--- config.mk ---
export PLATFORM = asap7
export DESIGN_NAME = micro_sequencer
export DESIGN_NICKNAME = d
export VERILOG_FILES = /design/src/rtl/micro_sequencer.sv
export SDC_FILE = /design/constraint.sdc
export NUM_CORES = 1
export LEC_CHECK = 0
export ABC_CLOCK_PERIOD_IN_PS = 961
export BUFFER_PORTS_ARGS = -buffer_cell BUFx2_ASAP7_75t_R
export CAP_MARGIN = 20
export CORE_ASPECT_RATIO = 2
export CORE_UTILIZATION = 30
export CORNER = WC
export DETAILED_ROUTE_END_ITERATION = 8
export PLACE_DENSITY = 0.56
export SLEW_MARGIN = 15
export SYNTH_ARGS = -nofsm -noshare
export SYNTH_HDL_FRONTEND = slang
export SYNTH_SLANG_ARGS = --single-unit
--- constraint.sdc ---
# times in ps, capacitances in fF
create_clock -name MICRO_SEQUENCER_CLOCK_50 -period 961 [get_ports MICRO_SEQUENCER_CLOCK_50]
set_input_delay 0 -clock MICRO_SEQUENCER_CLOCK_50 [delete_from_list [all_inputs] [get_ports MICRO_SEQUENCER_CLOCK_50]]
set_output_delay 0 -clock MICRO_SEQUENCER_CLOCK_50 [all_outputs]
set_load 0.5 [all_outputs]
--- src/rtl/micro_sequencer.sv ---
// Microprogram sequencer: selects the next control-store address by branch type,
// with memory-wait stalls, debug halt/single-step and an advance counter.
module micro_sequencer #(
    parameter int unsigned MICRO_SEQUENCER_ADDR  = 11,
    parameter int unsigned MICRO_SEQUENCER_TIPO  = 2,
    parameter int unsigned MICRO_SEQUENCER_IR    = 32,
    parameter int unsigned MICRO_SEQUENCER_COUNT = 16
) (
    input  logic                             MICRO_SEQUENCER_CLOCK_50,
    input  logic                             MICRO_SEQUENCER_ResetInHigh_In,
    input  logic [MICRO_SEQUENCER_TIPO-1:0]  MICRO_SEQUENCER_Tipo_InBus,
    input  logic [MICRO_SEQUENCER_ADDR-1:0]  MICRO_SEQUENCER_JumpAddr_InBus,
    input  logic [MICRO_SEQUENCER_IR-1:0]    MICRO_SEQUENCER_IR_InBus,
    input  logic                             MICRO_SEQUENCER_MemReq_In,
    input  logic                             MICRO_SEQUENCER_MemReady_In,
    input  logic                             MICRO_SEQUENCER_Halt_In,
    input  logic                             MICRO_SEQUENCER_Step_In,
    output logic [MICRO_SEQUENCER_ADDR-1:0]  MICRO_SEQUENCER_CSAddr_OutBus,
    output logic                             MICRO_SEQUENCER_Stall_Out,
    output logic                             MICRO_SEQUENCER_IllegalTipo_Out,
    output logic [MICRO_SEQUENCER_COUNT-1:0] MICRO_SEQUENCER_MicroCount_OutBus
);

    localparam int unsigned AW = MICRO_SEQUENCER_ADDR;
    localparam int unsigned CW = MICRO_SEQUENCER_COUNT;

    typedef enum logic [1:0] {StRun, StWait, StHalt} state_e;

    state_e          state_q, state_d;
    logic [AW-1:0]   addr_q, addr_d, next_addr;
    logic [CW-1:0]   cnt_q, cnt_d;
    logic            illegal_q, illegal_d;
    logic            advance;
    logic            mem_blocked;
    logic [10:0]     decode_addr;

    assign mem_blocked = MICRO_SEQUENCER_MemReq_In & ~MICRO_SEQUENCER_MemReady_In;
    assign decode_addr = {1'b1, MICRO_SEQUENCER_IR_InBus[31:30],
                          MICRO_SEQUENCER_IR_InBus[24:19], 2'b00};

    always_comb begin
        next_addr = addr_q + AW'(1);
        unique case (MICRO_SEQUENCER_Tipo_InBus)
            2'b01:   next_addr = MICRO_SEQUENCER_JumpAddr_InBus;
            2'b10:   next_addr = AW'(decode_addr);
            default: next_addr = addr_q + AW'(1);
        endcase
    end

    always_comb begin
        state_d = state_q;
        advance = 1'b0;
        unique case (state_q)
            StRun: begin
                if (mem_blocked) begin
                    state_d = StWait;
                end else if (MICRO_SEQUENCER_Halt_In) begin
                    state_d = StHalt;
                end else begin
                    advance = 1'b1;
                end
            end
            StWait: begin
                if (MICRO_SEQUENCER_MemReady_In) begin
                    advance = 1'b1;
                    state_d = MICRO_SEQUENCER_Halt_In ? StHalt : StRun;
                end
            end
            StHalt: begin
                // Releasing halt takes priority over a concurrent step.
                if (!MICRO_SEQUENCER_Halt_In) begin
                    state_d = StRun;
                end else if (MICRO_SEQUENCER_Step_In) begin
                    if (mem_blocked) begin
                        state_d = StWait;
                    end else begin
                        advance = 1'b1;
                    end
                end
            end
            default: state_d = StRun;
        endcase
    end

    always_comb begin
        addr_d    = addr_q;
        cnt_d     = cnt_q;
        illegal_d = illegal_q;
        if (advance) begin
            addr_d = next_addr;
            cnt_d  = cnt_q + CW'(1);
            if (MICRO_SEQUENCER_Tipo_InBus == 2'b11) begin
                illegal_d = 1'b1;
            end
        end
    end

    always_ff @(posedge MICRO_SEQUENCER_CLOCK_50) begin
        if (MICRO_SEQUENCER_ResetInHigh_In) begin
            state_q   <= StRun;
            addr_q    <= '0;
            cnt_q     <= '0;
            illegal_q <= 1'b0;
        end else begin
            state_q   <= state_d;
            addr_q    <= addr_d;
            cnt_q     <= cnt_d;
            illegal_q <= illegal_d;
        end
    end

    assign MICRO_SEQUENCER_CSAddr_OutBus     = addr_q;
    assign MICRO_SEQUENCER_Stall_Out         = (state_q != StRun);
    assign MICRO_SEQUENCER_IllegalTipo_Out   = illegal_q;
    assign MICRO_SEQUENCER_MicroCount_OutBus = cnt_q;

endmodule

==> results of run 1 <==
-- cell families (layout without fill, tap and decap cells) --
family                 after synthesis  after routing  share of synthesized area, %
buffers and inverters               63            130                          12.4
AO/OA/AOI/OAI                       74             74                          32.4
XOR/XNOR                             3              3                          1.72
flip-flops                          30             30                          31.3
AND/OR/NAND/NOR                     65             65                          22.1
-- final timing paths --
kind | start | cells past startpoint | slack (ps) | to
worst max-delay path | state_q[1] | 7 | 461 | MICRO_SEQUENCER_CSAddr_OutBus[7]
worst min-delay path | MICRO_SEQUENCER_JumpAddr_InBus[3] | 5 | 4 | MICRO_SEQUENCER_CSAddr_OutBus[3]
worst max register to register | state_q[1] | 7 | 461 | MICRO_SEQUENCER_CSAddr_OutBus[7]
worst min register to register | MICRO_SEQUENCER_MicroCount_OutBus[8] | 1 | 96 | MICRO_SEQUENCER_MicroCount_OutBus[8]
-- worst max-delay path, cell delays in order, from the launching register on --
cell and delay [ps]:
DFFHQNx1 122, AND2x2 53, AO33x2 69, AO21x1 36, BUFx2 75, AO22x1 65
AOI221x1 22, BUFx2 34
-- synth_stat cells, drive strengths merged, types with 5 or more instances --
cell type / n / share of area [%]
INV: 40 / 6.3
AND5: 5 / 2.1
AO21: 18 / 5.6
NOR2: 11 / 3.4
AOI22: 6 / 3.1
DFFHQN: 30 / 31
NAND2: 6 / 1.9
AND2: 8 / 2.5
BUF: 23 / 6.2
OR5: 7 / 2.9
OA21: 12 / 4.4
AND3: 8 / 2.5
OR3: 8 / 2.5
OA211: 11 / 4.6
AOI21: 9 / 3.8
OR4: 10 / 3.7
-- area by class of cell --
class | instances | area [sq um] | area share [%]
clock buffer | 7 | 0.656 | 1.83
inverter | 40 | 1.75 | 4.88
multi-input combinational | 142 | 15.7 | 43.9
sequential | 30 | 8.75 | 24.4
tap | 100 | 2.92 | 8.14
timing repair buffer | 83 | 6.05 | 16.9
-- sequential cells by signal (all words and copies together) (netlist names) --
name,flops
MICRO_SEQUENCER_MicroCount_OutBus,16
MICRO_SEQUENCER_CSAddr_OutBus,11
state_q,2
MICRO_SEQUENCER_IllegalTipo_Out,1
-- power by group through the flow --
stage | Sequential (uW) | Clock, uW | Combinational (uW)
floorplan | 34.2 | 0 | 15.8
finish | 33.9 | 18.5 | 20.4
detailed placement | 34.9 | 0 | 19.1
CTS | 33.8 | 18.9 | 20.6
global placement | 34.9 | 0 | 18.9
global route | 34.0 | 19.7 | 21.6
-- per-stage QoR --
step	instance area [sq um]	std cells	hold slack, ps	total power (uW)
final	35.8	402	4.27	72.8
after global routing	35.8	402	4.63	75.3
after floorplan	27.9	235	16.8	50.0
after CTS	35.8	402	4.24	73.4
after detailed placement	33.4	370	48.4	54.0
after global placement	33.4	370	46.7	53.8
-- per-layer routing --
metal / GRT usage [%] / share of wire [%]
M2: 12.4 / 39
M3: 11.5 / 47
M4: 2.50 / 9.2
M5: 1.84 / 4.5
M6: 0 / 0
M7: 0 / 0
-- what timing repair did --
item	CTS	global route
hold buffers	25	0
endpoints found under the hold margin	13	0
resized for setup	0	0
==> results by group, run 1 <==
STA
  • Slew of the pin with the lowest slew margin: 196 ps
  • Tcrit/Tclk final: 52.0%
  • Max Transition Viols Final: 0
  • RSZ-0062 raised after global routing: no
  • Min Clock Period, post-route: around 500 ps
  • Endpoints failing setup: 0
  • Skew final: slightly above 4 ps
  • Final worst setup slack: 461 ps
  • Max_slew headroom: 38.8%
  • Final hold violation count: 0
  • Max Freq: around 2.0 GHz
  • Total Neg Setup Slack: 0 ps

Logic synthesis
  • Net Count, Synth: around 290
  • Sequential share of the synthesized area: 31.3%
  • Synth cell types: 31
  • Ys Warns: 1
  • Post-synthesis cell count: around 240
  • Flops & latches, synth: 30
  • Ys async rst share: 0%
  • Avg Cell Area, Syn: 0.119 sq um
  • Syn Std Cell Area: about 28 sq um
  • Dominant synthesized flop cell: DFFHQNx1

Power
  • Sw frac: between 20 and 30%
  • Pwr/cell area: 2030 nW/um^2
  • Max rail drop VDD: 0.000438 V
  • NetSw: 21.5 uW
  • P_leak: 0.418 uW
  • Reg power frac: ~47%
  • Clock share of power: about 25%
  • Internal cell power: a little over 50 uW
  • Comb pwr share: 28.1%

Cells and area
  • # diodes: 0
  • Nets@finish: approximately 350
  • Fraction of layout cells with a size suffix above 1: a little over two fifths
  • Commonest non-fill, non-tap cell in the layout: BUFx2
  • Most frequent cells in the layout: BUFx2, INVx1, DFFHQNx1, AO21x1, OA21x2
  • Post-layout util: approximately 40%
  • Area delta synth->final: 28.3%
  • FILL cells: 500

GRT
  • Largest net degree at the start of global routing: 27
  • Congestion Overflow GR: 0
  • Global-route wire length before repair: ~1000 um
  • Vias in the first global route: ~2400
  • Gr usage total: slightly below 6%

Route
  • Via density: 5.92
  • Wire length on M2: approximately 240 um
  • M3 wire len: roughly 300 um
  • Drt total wl: approximately 630 um
  • Via count: around 2400
  • Starting DRT DRC Count: 62
  • M4 WL: ~58 um
  • Residual DRC count: 0
  • Final ANT Viol Nets: 0
  • Routed len/inst: approximately 1.6 um
  • Detailed Routing Iterations Pass 1: 2

Clocking
  • Post-CTS setup buffers: 0
  • CTS clk-pin slew, worst paths: ~30 ps
  • Max Root-Sink Buffers: 2
  • Root buf cell: BUFx4
  • Clock buffer count from CTS: 5
  • Clock Latency Late Sink: between 70 and 80 ps
  • CTS tree: done
  • TritonCTS Sinks: 30
  • H-tree levels: 2

Worst setup path
  • CP Launch Type: flop
  • Worst Path Max Fanout: 26
  • Required time of the critical path: 1022 ps
  • Crit path DAT: between 500 and 600 ps
  • CP endpoint kind: flop
  • CP Class: flop to flop

Worst hold path
  • Hold crit path type: primary input to flop

Floorplan
  • I/O pins: 80
  • Starting density of the core: between 30% and 40%
  • Die area: approximately 140 sq um
  • Width of the die: just under 9 um
  • Core area: 91.1 sq um
  • DIE HEIGHT: around 16 um
  • Row count: 50

Place
  • Worst slack, placed: 467 ps
  • Post-DP HPWL: 452 um
  • Final GP Congestion: roughly 0.5
  • Port buffer count: 55

Run
  • Maxcap violations: 0

Outcome
  • Status: completed
(Power assumes the default switching activity.)
==> inputs of run 2 (changes only) <==
--- a/config.mk
+++ b/config.mk
@@ -5,14 +5,15 @@
 export SDC_FILE = /design/constraint.sdc
 export NUM_CORES = 1
 export LEC_CHECK = 0
-export ABC_CLOCK_PERIOD_IN_PS = 961
+export ABC_AREA = 1
+export ABC_CLOCK_PERIOD_IN_PS = 460
 export BUFFER_PORTS_ARGS = -buffer_cell BUFx2_ASAP7_75t_R
 export CAP_MARGIN = 20
 export CORE_ASPECT_RATIO = 2
 export CORE_UTILIZATION = 30
 export CORNER = WC
 export DETAILED_ROUTE_END_ITERATION = 8
-export PLACE_DENSITY = 0.56
+export PLACE_DENSITY = 0.57
 export SLEW_MARGIN = 15
 export SYNTH_ARGS = -nofsm -noshare
 export SYNTH_HDL_FRONTEND = slang
==> constraint.sdc (replaced) <==
# times in ps, capacitances in fF
create_clock -name MICRO_SEQUENCER_CLOCK_50 -period 460 [get_ports MICRO_SEQUENCER_CLOCK_50]
set_input_delay 0 -clock MICRO_SEQUENCER_CLOCK_50 [delete_from_list [all_inputs] [get_ports MICRO_SEQUENCER_CLOCK_50]]
set_output_delay 0 -clock MICRO_SEQUENCER_CLOCK_50 [all_outputs]
set_load 0.5 [all_outputs]
==> results by group, run 2 <==
Power
  • NetSw: 56.6 uW (+160%)
  • P_leak: 0.475 uW (+14%)
  • Clock share of power: 26.3% (+0.9 points)
  • Comb pwr share: 31.7% (+3.6 points)
  • Pwr/cell area: 4330 nW/um^2 (+110%)
  • Reg power frac: 42.0% (-4.5 points)
  • Max rail drop VDD: 0.00129 V (+190%)
  • Sw frac: 32.0% (+2.5 points)
  • Internal cell power: 119 uW (+130%)

Worst hold path
  • Hold crit path type: primary input to flop

Floorplan
  • DIE HEIGHT: 16.5 um (+5.3%)
  • Starting density of the core: 30.6% (-0.084 points)
  • I/O pins: 80 (unchanged)
  • Row count: 53 (+6.0%)
  • Width of the die: 9.24 um (+4.7%)
  • Core area: 103 sq um (+13%)
  • Die area: 152 sq um (+10%)

Cells and area
  • FILL cells: 583 (+17%)
  • # diodes: 0 (unchanged)
  • Most frequent cells in the layout: BUFx2, INVx1, DFFHQNx1, NOR2x1, AOI21x1
  • Nets@finish: 404 (+14%)
  • Area delta synth->final: 29.7%
  • Area occupied by multi-input gates: 19.2 sq um (+22%)
  • Max reg flops: 16 (unchanged)
  • Fraction of layout cells with a size suffix above 1: 41.0% (-2.7 points)
  • Commonest non-fill, non-tap cell in the layout: BUFx2
  • Post-layout util: 39.7% (+0.32 points)
  • Register area: 8.75 sq um (unchanged)

Route
  • Via count: 2446 (+2.8%)
  • Routed len/inst: 1.50 um (-4.1%)
  • Detailed Routing Iterations Pass 1: 2 (unchanged)
  • M4 WL: 34 um (-41%)
  • Wire length on M2: 217 um (-11%)
  • Drt total wl: 689 um (+9.7%)
  • Starting DRT DRC Count: 16 (-74%)
  • Via density: 5.32 (-10%)
  • M3 wire len: 402 um (+35%)
  • Residual DRC count: 0 (unchanged)
  • Final ANT Viol Nets: 0 (unchanged)

Logic synthesis
  • Area share of the largest cell type after synthesis: 27.8% (-3.5 points)
  • Ys async rst share: 0% (unchanged)
  • Synth area leader: DFFHQNx1
  • Flops & latches, synth: 30 (unchanged)
  • Syn Std Cell Area: 31.4 sq um (+12%)
  • Post-synthesis cell count: 266 (+13%)
  • Commonest cells in the netlist: INVx1, DFFHQNx1, NOR2x1, AOI21x1, NAND2x1
  • Sequential share of the synthesized area: 27.8% (-3.5 points)
  • Net Count, Synth: 317 (+11%)
  • Dominant synthesized flop cell: DFFHQNx1
  • Synth cell types: 31 (unchanged)
  • Avg Cell Area, Syn: 0.118 sq um (-0.63%)
  • Most frequent cell after synthesis: INVx1
  • Ys Warns: 1 (unchanged)
  • Largest cells by area after synthesis: DFFHQNx1, AOI21x1, NOR2x1, NAND2x1, INVx1

GRT
  • Gr usage total: 5.91% (+0.12 points)
  • Global-route wire length before repair: 1140 um (+9.0%)
  • Vias in the first global route: 2597 (+9.0%)
  • Congestion Overflow GR: 0 (unchanged)
  • Largest net degree at the start of global routing: 26 (-3.7%)

STA
  • Final hold violation count: 0 (unchanged)
  • RSZ-0062 raised after global routing: no
  • Skew final: 4.23 ps (+0.108 ps)
  • Tcrit/Tclk final: 92.1% (+40 points)
  • Slew of the pin with the lowest slew margin: 161 ps (-34.3 ps)
  • Endpoints failing setup: 0 (unchanged)
  • Max Transition Viols Final: 0 (unchanged)
  • Max Freq: 2.36 GHz (+18%)
  • Total Neg Setup Slack: 0 ps (unchanged)
  • Final worst setup slack: 36.3 ps (-425 ps)
  • Min Clock Period, post-route: 424 ps (-76.5 ps)
  • Max_slew headroom: 49.5% (+11 points)

Clocking
  • Root buf cell: BUFx4
  • H-tree levels: 2 (unchanged)
  • TritonCTS Sinks: 30 (unchanged)
  • Max Root-Sink Buffers: 2 (unchanged)
  • Clock Latency Late Sink: 78 ps (about the same)
  • CTS tree: done
  • CTS clk-pin slew, worst paths: 31 ps (about the same)
  • Clock buffer count from CTS: 5 (unchanged)

Place
  • Worst slack, placed: 27.3 ps (-440 ps)
  • Final GP Congestion: 0.549 (+10%)
  • Post-DP HPWL: 547 um (+21%)
  • Port buffer count: 55 (unchanged)

Worst setup path
  • CP endpoint kind: flop
  • Crit path DAT: 482 ps (-78 ps)
  • Worst Path Max Fanout: 8 (-69%)
  • CP Class: flop to flop
  • Required time of the critical path: 519 ps (-503 ps)
  • CP Launch Type: flop

Outcome
  • Status: completed

Run
  • Maxcap violations: 0 (unchanged)
==> run 2: changes by cell type after synthesis, moves of 10 or more <==
cell     delta
BUFx2      -15
NAND2x1    +17
OR4x1      -10
NOR2x1     +16
AOI21x1    +15
OA211x2    -10
==> run 2: worst paths after layout <==
path         cells after the start                                  start                                     to  slack (ps)
max                              8                             state_q[1]        MICRO_SEQUENCER_IllegalTipo_Out          36
min                              4          MICRO_SEQUENCER_Tipo_InBus[0]      MICRO_SEQUENCER_CSAddr_OutBus[10]           3
max reg2reg                      8                             state_q[1]        MICRO_SEQUENCER_IllegalTipo_Out          36
min reg2reg                      1  MICRO_SEQUENCER_MicroCount_OutBus[10]  MICRO_SEQUENCER_MicroCount_OutBus[10]          89
==> run 2: cell families (layout without fill, tap and decap cells) <==
group / Yosys count / count (layout) / share of synthesized area (%)
AO/OA/AOI/OAI: 75 / 75 / 26.2
AND/OR/NAND/NOR: 99 / 99 / 33.8
flip-flops: 30 / 30 / 27.8
XOR/XNOR: 2 / 2 / 1.02
buffers and inverters: 60 / 148 / 11.1
==> run 2: layout make-up <==
class                   count  share of cell area [%]
clock buffers               8                    2.11
repair buffers             89                    16.0
inverters                  51                    5.80
multi-input cells         176                    47.1
flip-flops and latches     30                    21.5
well taps                 106                    7.58
==> run 2: metal layers <==
| metal | global-route usage [%] | vias up | share of wire (%) |
|---|---|---|---|
| M7 | 0 | - | 0 |
| M6 | 0 | 0 | 0 |
| M5 | 2.58 | 0 | 5.1 |
| M4 | 1.68 | 31 | 4.9 |
| M3 | 14.7 | 85 | 58 |
| M2 | 9.36 | 1302 | 31 |
| M1 | - | 1028 | - |
==> run 2: power by group through the flow <==
stage | Combinational (uW) | Sequential, uW | Clock [uW]
2_1_floorplan | 43.5 | 75.9 | 0
3_3_place_gp | 51.4 | 76.5 | 0
3_5_place_dp | 51.7 | 76.5 | 0
4_1_cts | 55.3 | 74.2 | 47.6
5_1_grt | 59.5 | 74.5 | 49.3
6_report | 56.0 | 74.1 | 46.4
==> run 2: through the flow <==
| stage | cells | hold WS [ps] | total power [uW] | instance area [sq um] |
|---|---|---|---|---|
| floorplan | 266 | 9.49 | 119 | 31.4 |
| detailed placement | 422 | 39.1 | 128 | 37.7 |
| global route | 460 | 4.36 | 183 | 40.8 |
| finish | 460 | 2.73 | 177 | 40.8 |
| CTS | 456 | 1.86 | 177 | 40.5 |
| global placement | 422 | 38.1 | 128 | 37.7 |
==> run 2: critical path: stages, from the launching register on <==
cell and delay [ps]:
DFFHQNx1 115, INVx2 20, AND3x2 50, AOI21x1 24
NAND2x2 40, BUFx3 54, AND3x1 43, BUFx2 27
OA21x2 29
==> run 2: timing repair <==
action,in CTS,in global routing
setup buffers,0,4
setup endpoints to repair,0,1
gates resized for setup,0,0
hold buffers,26,0
endpoints found under the hold margin,12,0
==> inputs of run 3 (changes only) <==
--- a/config.mk
+++ b/config.mk
@@ -5,7 +5,6 @@
 export SDC_FILE = /design/constraint.sdc
 export NUM_CORES = 1
 export LEC_CHECK = 0
-export ABC_AREA = 1
 export ABC_CLOCK_PERIOD_IN_PS = 460
 export BUFFER_PORTS_ARGS = -buffer_cell BUFx2_ASAP7_75t_R
 export CAP_MARGIN = 20
@@ -13,7 +12,7 @@
 export CORE_UTILIZATION = 30
 export CORNER = WC
 export DETAILED_ROUTE_END_ITERATION = 8
-export PLACE_DENSITY = 0.57
+export PLACE_DENSITY = 0.58
 export SLEW_MARGIN = 15
 export SYNTH_ARGS = -nofsm -noshare
 export SYNTH_HDL_FRONTEND = slang
==> results by group, run 3 (same netlist as run 1, synthesis figures left out) <==
Outcome
  • Status: completed

Clocking
  • CTS tree: done
  • H-tree levels: 2 (unchanged)
  • CTS clk-pin slew, worst paths: 31 ps (about the same)
  • TritonCTS Sinks: 30 (unchanged)
  • Clock Latency Late Sink: 78 ps (about the same)
  • Max Root-Sink Buffers: 2 (unchanged)
  • Root buf cell: BUFx4
  • Clock buffer count from CTS: 5 (unchanged)

Cells and area
  • FILL cells: 482 (-17%)
  • Commonest non-fill, non-tap cell in the layout: BUFx2
  • Post-layout util: 40.9% (+1.3 points)
  • Fraction of layout cells with a size suffix above 1: 46.2% (+5.2 points)
  • Area delta synth->final: 33.5%
  • # diodes: 0 (unchanged)
  • Max reg flops: 16 (unchanged)
  • Nets@finish: 366 (-9.4%)
  • Most frequent cells in the layout: BUFx2, INVx1, DFFHQNx1, AO21x1, OA21x2

Floorplan
  • Die area: 138 sq um (-9.3%)
  • Width of the die: 8.82 um (-4.5%)
  • DIE HEIGHT: 15.6 um (-5.0%)
  • Starting density of the core: 30.7% (+0.084 points)
  • Core area: 91.1 sq um (-11%)
  • I/O pins: 80 (unchanged)
  • Row count: 50 (-5.7%)

GRT
  • Congestion Overflow GR: 0 (unchanged)
  • Vias in the first global route: 2404 (-7.4%)
  • Global-route wire length before repair: 1040 um (-9.3%)
  • Gr usage total: 5.70% (-0.21 points)
  • Largest net degree at the start of global routing: 17 (-35%)

Route
  • Detailed Routing Iterations Pass 1: 2 (unchanged)
  • M4 WL: 47 um (+38%)
  • Final ANT Viol Nets: 0 (unchanged)
  • Via density: 5.84 (+9.8%)
  • Routed len/inst: 1.55 um (+3.2%)
  • Via count: 2429 (-0.70%)
  • M3 wire len: 314 um (-22%)
  • Wire length on M2: 257 um (+18%)
  • Starting DRT DRC Count: 29 (+13)
  • Drt total wl: 643 um (-6.7%)
  • Residual DRC count: 0 (unchanged)

Run
  • Maxcap violations: 0 (unchanged)

Power
  • Reg power frac: 40.5% (-1.5 points)
  • Comb pwr share: 28.3% (-3.4 points)
  • Max rail drop VDD: 0.00122 V (-5.3%)
  • Internal cell power: 121 uW (+1.3%)
  • Sw frac: 28.5% (-3.5 points)
  • NetSw: 48.5 uW (-14%)
  • P_leak: 0.448 uW (-5.7%)
  • Pwr/cell area: 4560 nW/um^2 (+5.2%)
  • Clock share of power: 31.2% (+4.9 points)

Place
  • Port buffer count: 55 (unchanged)
  • Worst slack, placed: 29.3 ps (+1.97 ps)
  • Post-DP HPWL: 486 um (-11%)
  • Final GP Congestion: 0.520 (-5.3%)

STA
  • Final worst setup slack: 12.4 ps (-24.0 ps)
  • RSZ-0062 raised after global routing: no
  • Slew of the pin with the lowest slew margin: 202 ps (+40.6 ps)
  • Max Freq: 2.23 GHz (-5.4%)
  • Tcrit/Tclk final: 97.3% (+5.2 points)
  • Total Neg Setup Slack: 0 ps (unchanged)
  • Final hold violation count: 0 (unchanged)
  • Endpoints failing setup: 0 (unchanged)
  • WHS: 2.96 ps (+0.224 ps)
  • Min Clock Period, post-route: 448 ps (+24.0 ps)
  • Max Transition Viols Final: 0 (unchanged)
  • Max_slew headroom: 36.9% (-13 points)
  • Skew final: 4.18 ps (-0.0453 ps)

Worst hold path
  • Hold crit path type: primary input to flop

Worst setup path
  • CP endpoint kind: flop
  • Crit path DAT: 508 ps (+26 ps)
  • CP Class: flop to flop
  • Required time of the critical path: 521 ps (+2 ps)
  • CP Launch Type: flop
  • Worst Path Max Fanout: 14 (+6)
run 3: cell types whose count changed in the layout (fill, tap and decap cells not counted), moves of 7 or more:
| cell | delta |
|---|---|
| OA211x2 | +10 |
| OR5x1 | +7 |
| NOR2x1 | -16 |
| NAND2x1 | -17 |
| AOI21x1 | -15 |
| OR4x1 | +10 |
run 3: layout make-up:
class	instances	area, sq um	area share (%)
Timing Repair Buffer	96	7.17	19.2
Tap cell	100	2.92	7.82
Clock inverter	1	0.0729	0.195
Multi-Input combinational cell	142	15.7	42.1
Clock buffer	7	0.919	2.46
Inverter	40	1.75	4.69
Sequential cell	30	8.75	23.5
run 3: worst paths after layout:
kind / startpoint / endpoint / slack (ps) / depth (start not counted)
worst max register to register: state_q[0] / MICRO_SEQUENCER_CSAddr_OutBus[4] / 12 / 8
worst min-delay path: MICRO_SEQUENCER_JumpAddr_InBus[9] / MICRO_SEQUENCER_CSAddr_OutBus[9] / 3 / 5
worst max-delay path: state_q[0] / MICRO_SEQUENCER_CSAddr_OutBus[4] / 12 / 8
worst min register to register: MICRO_SEQUENCER_MicroCount_OutBus[8] / MICRO_SEQUENCER_MicroCount_OutBus[8] / 98 / 1
run 3: what timing repair did:
item | CTS | global route
setup buffers | 0 | 2
gates resized for setup | 0 | 0
setup endpoints to repair | 0 | 3
hold endpoints to repair | 13 | 0
hold buffers | 25 | 0
run 3: per-layer routing:
layer	share of wire (%)	track usage (%)	vias to the layer above
M7	0	0	-
M3	49	11.8	117
M1	-	-	990
M6	0	0	0
M2	40	11.8	1295
M4	7.3	2.32	27
M5	3.7	1.75	0
run 3: stage by stage:
stage	instance area, sq um	power (uW)	cells
detailed placement	34.3	115	381
global placement	34.3	115	381
CTS	37.1	169	414
floorplan	27.9	104	235
global route	37.3	175	416
finish	37.3	170	416
run 3: critical path: stages (launching register included):
cell	delay, ps
DFFHQNx1	99
BUFx3	40
NAND2x1	13
AO33x2	63
AO21x1	66
BUFx6f	51
AO21x1	38
AOI221x1	22
BUFx2	33
run 3: power groups by stage:
stage	Combinational (uW)	Sequential, uW	Clock, uW
after CTS	47.3	69.0	53.2
after detailed placement	44.1	71.3	0
after floorplan	32.8	71.3	0
after global routing	50.6	69.0	55.3
after global placement	43.8	71.2	0
final	48.0	68.8	53.0
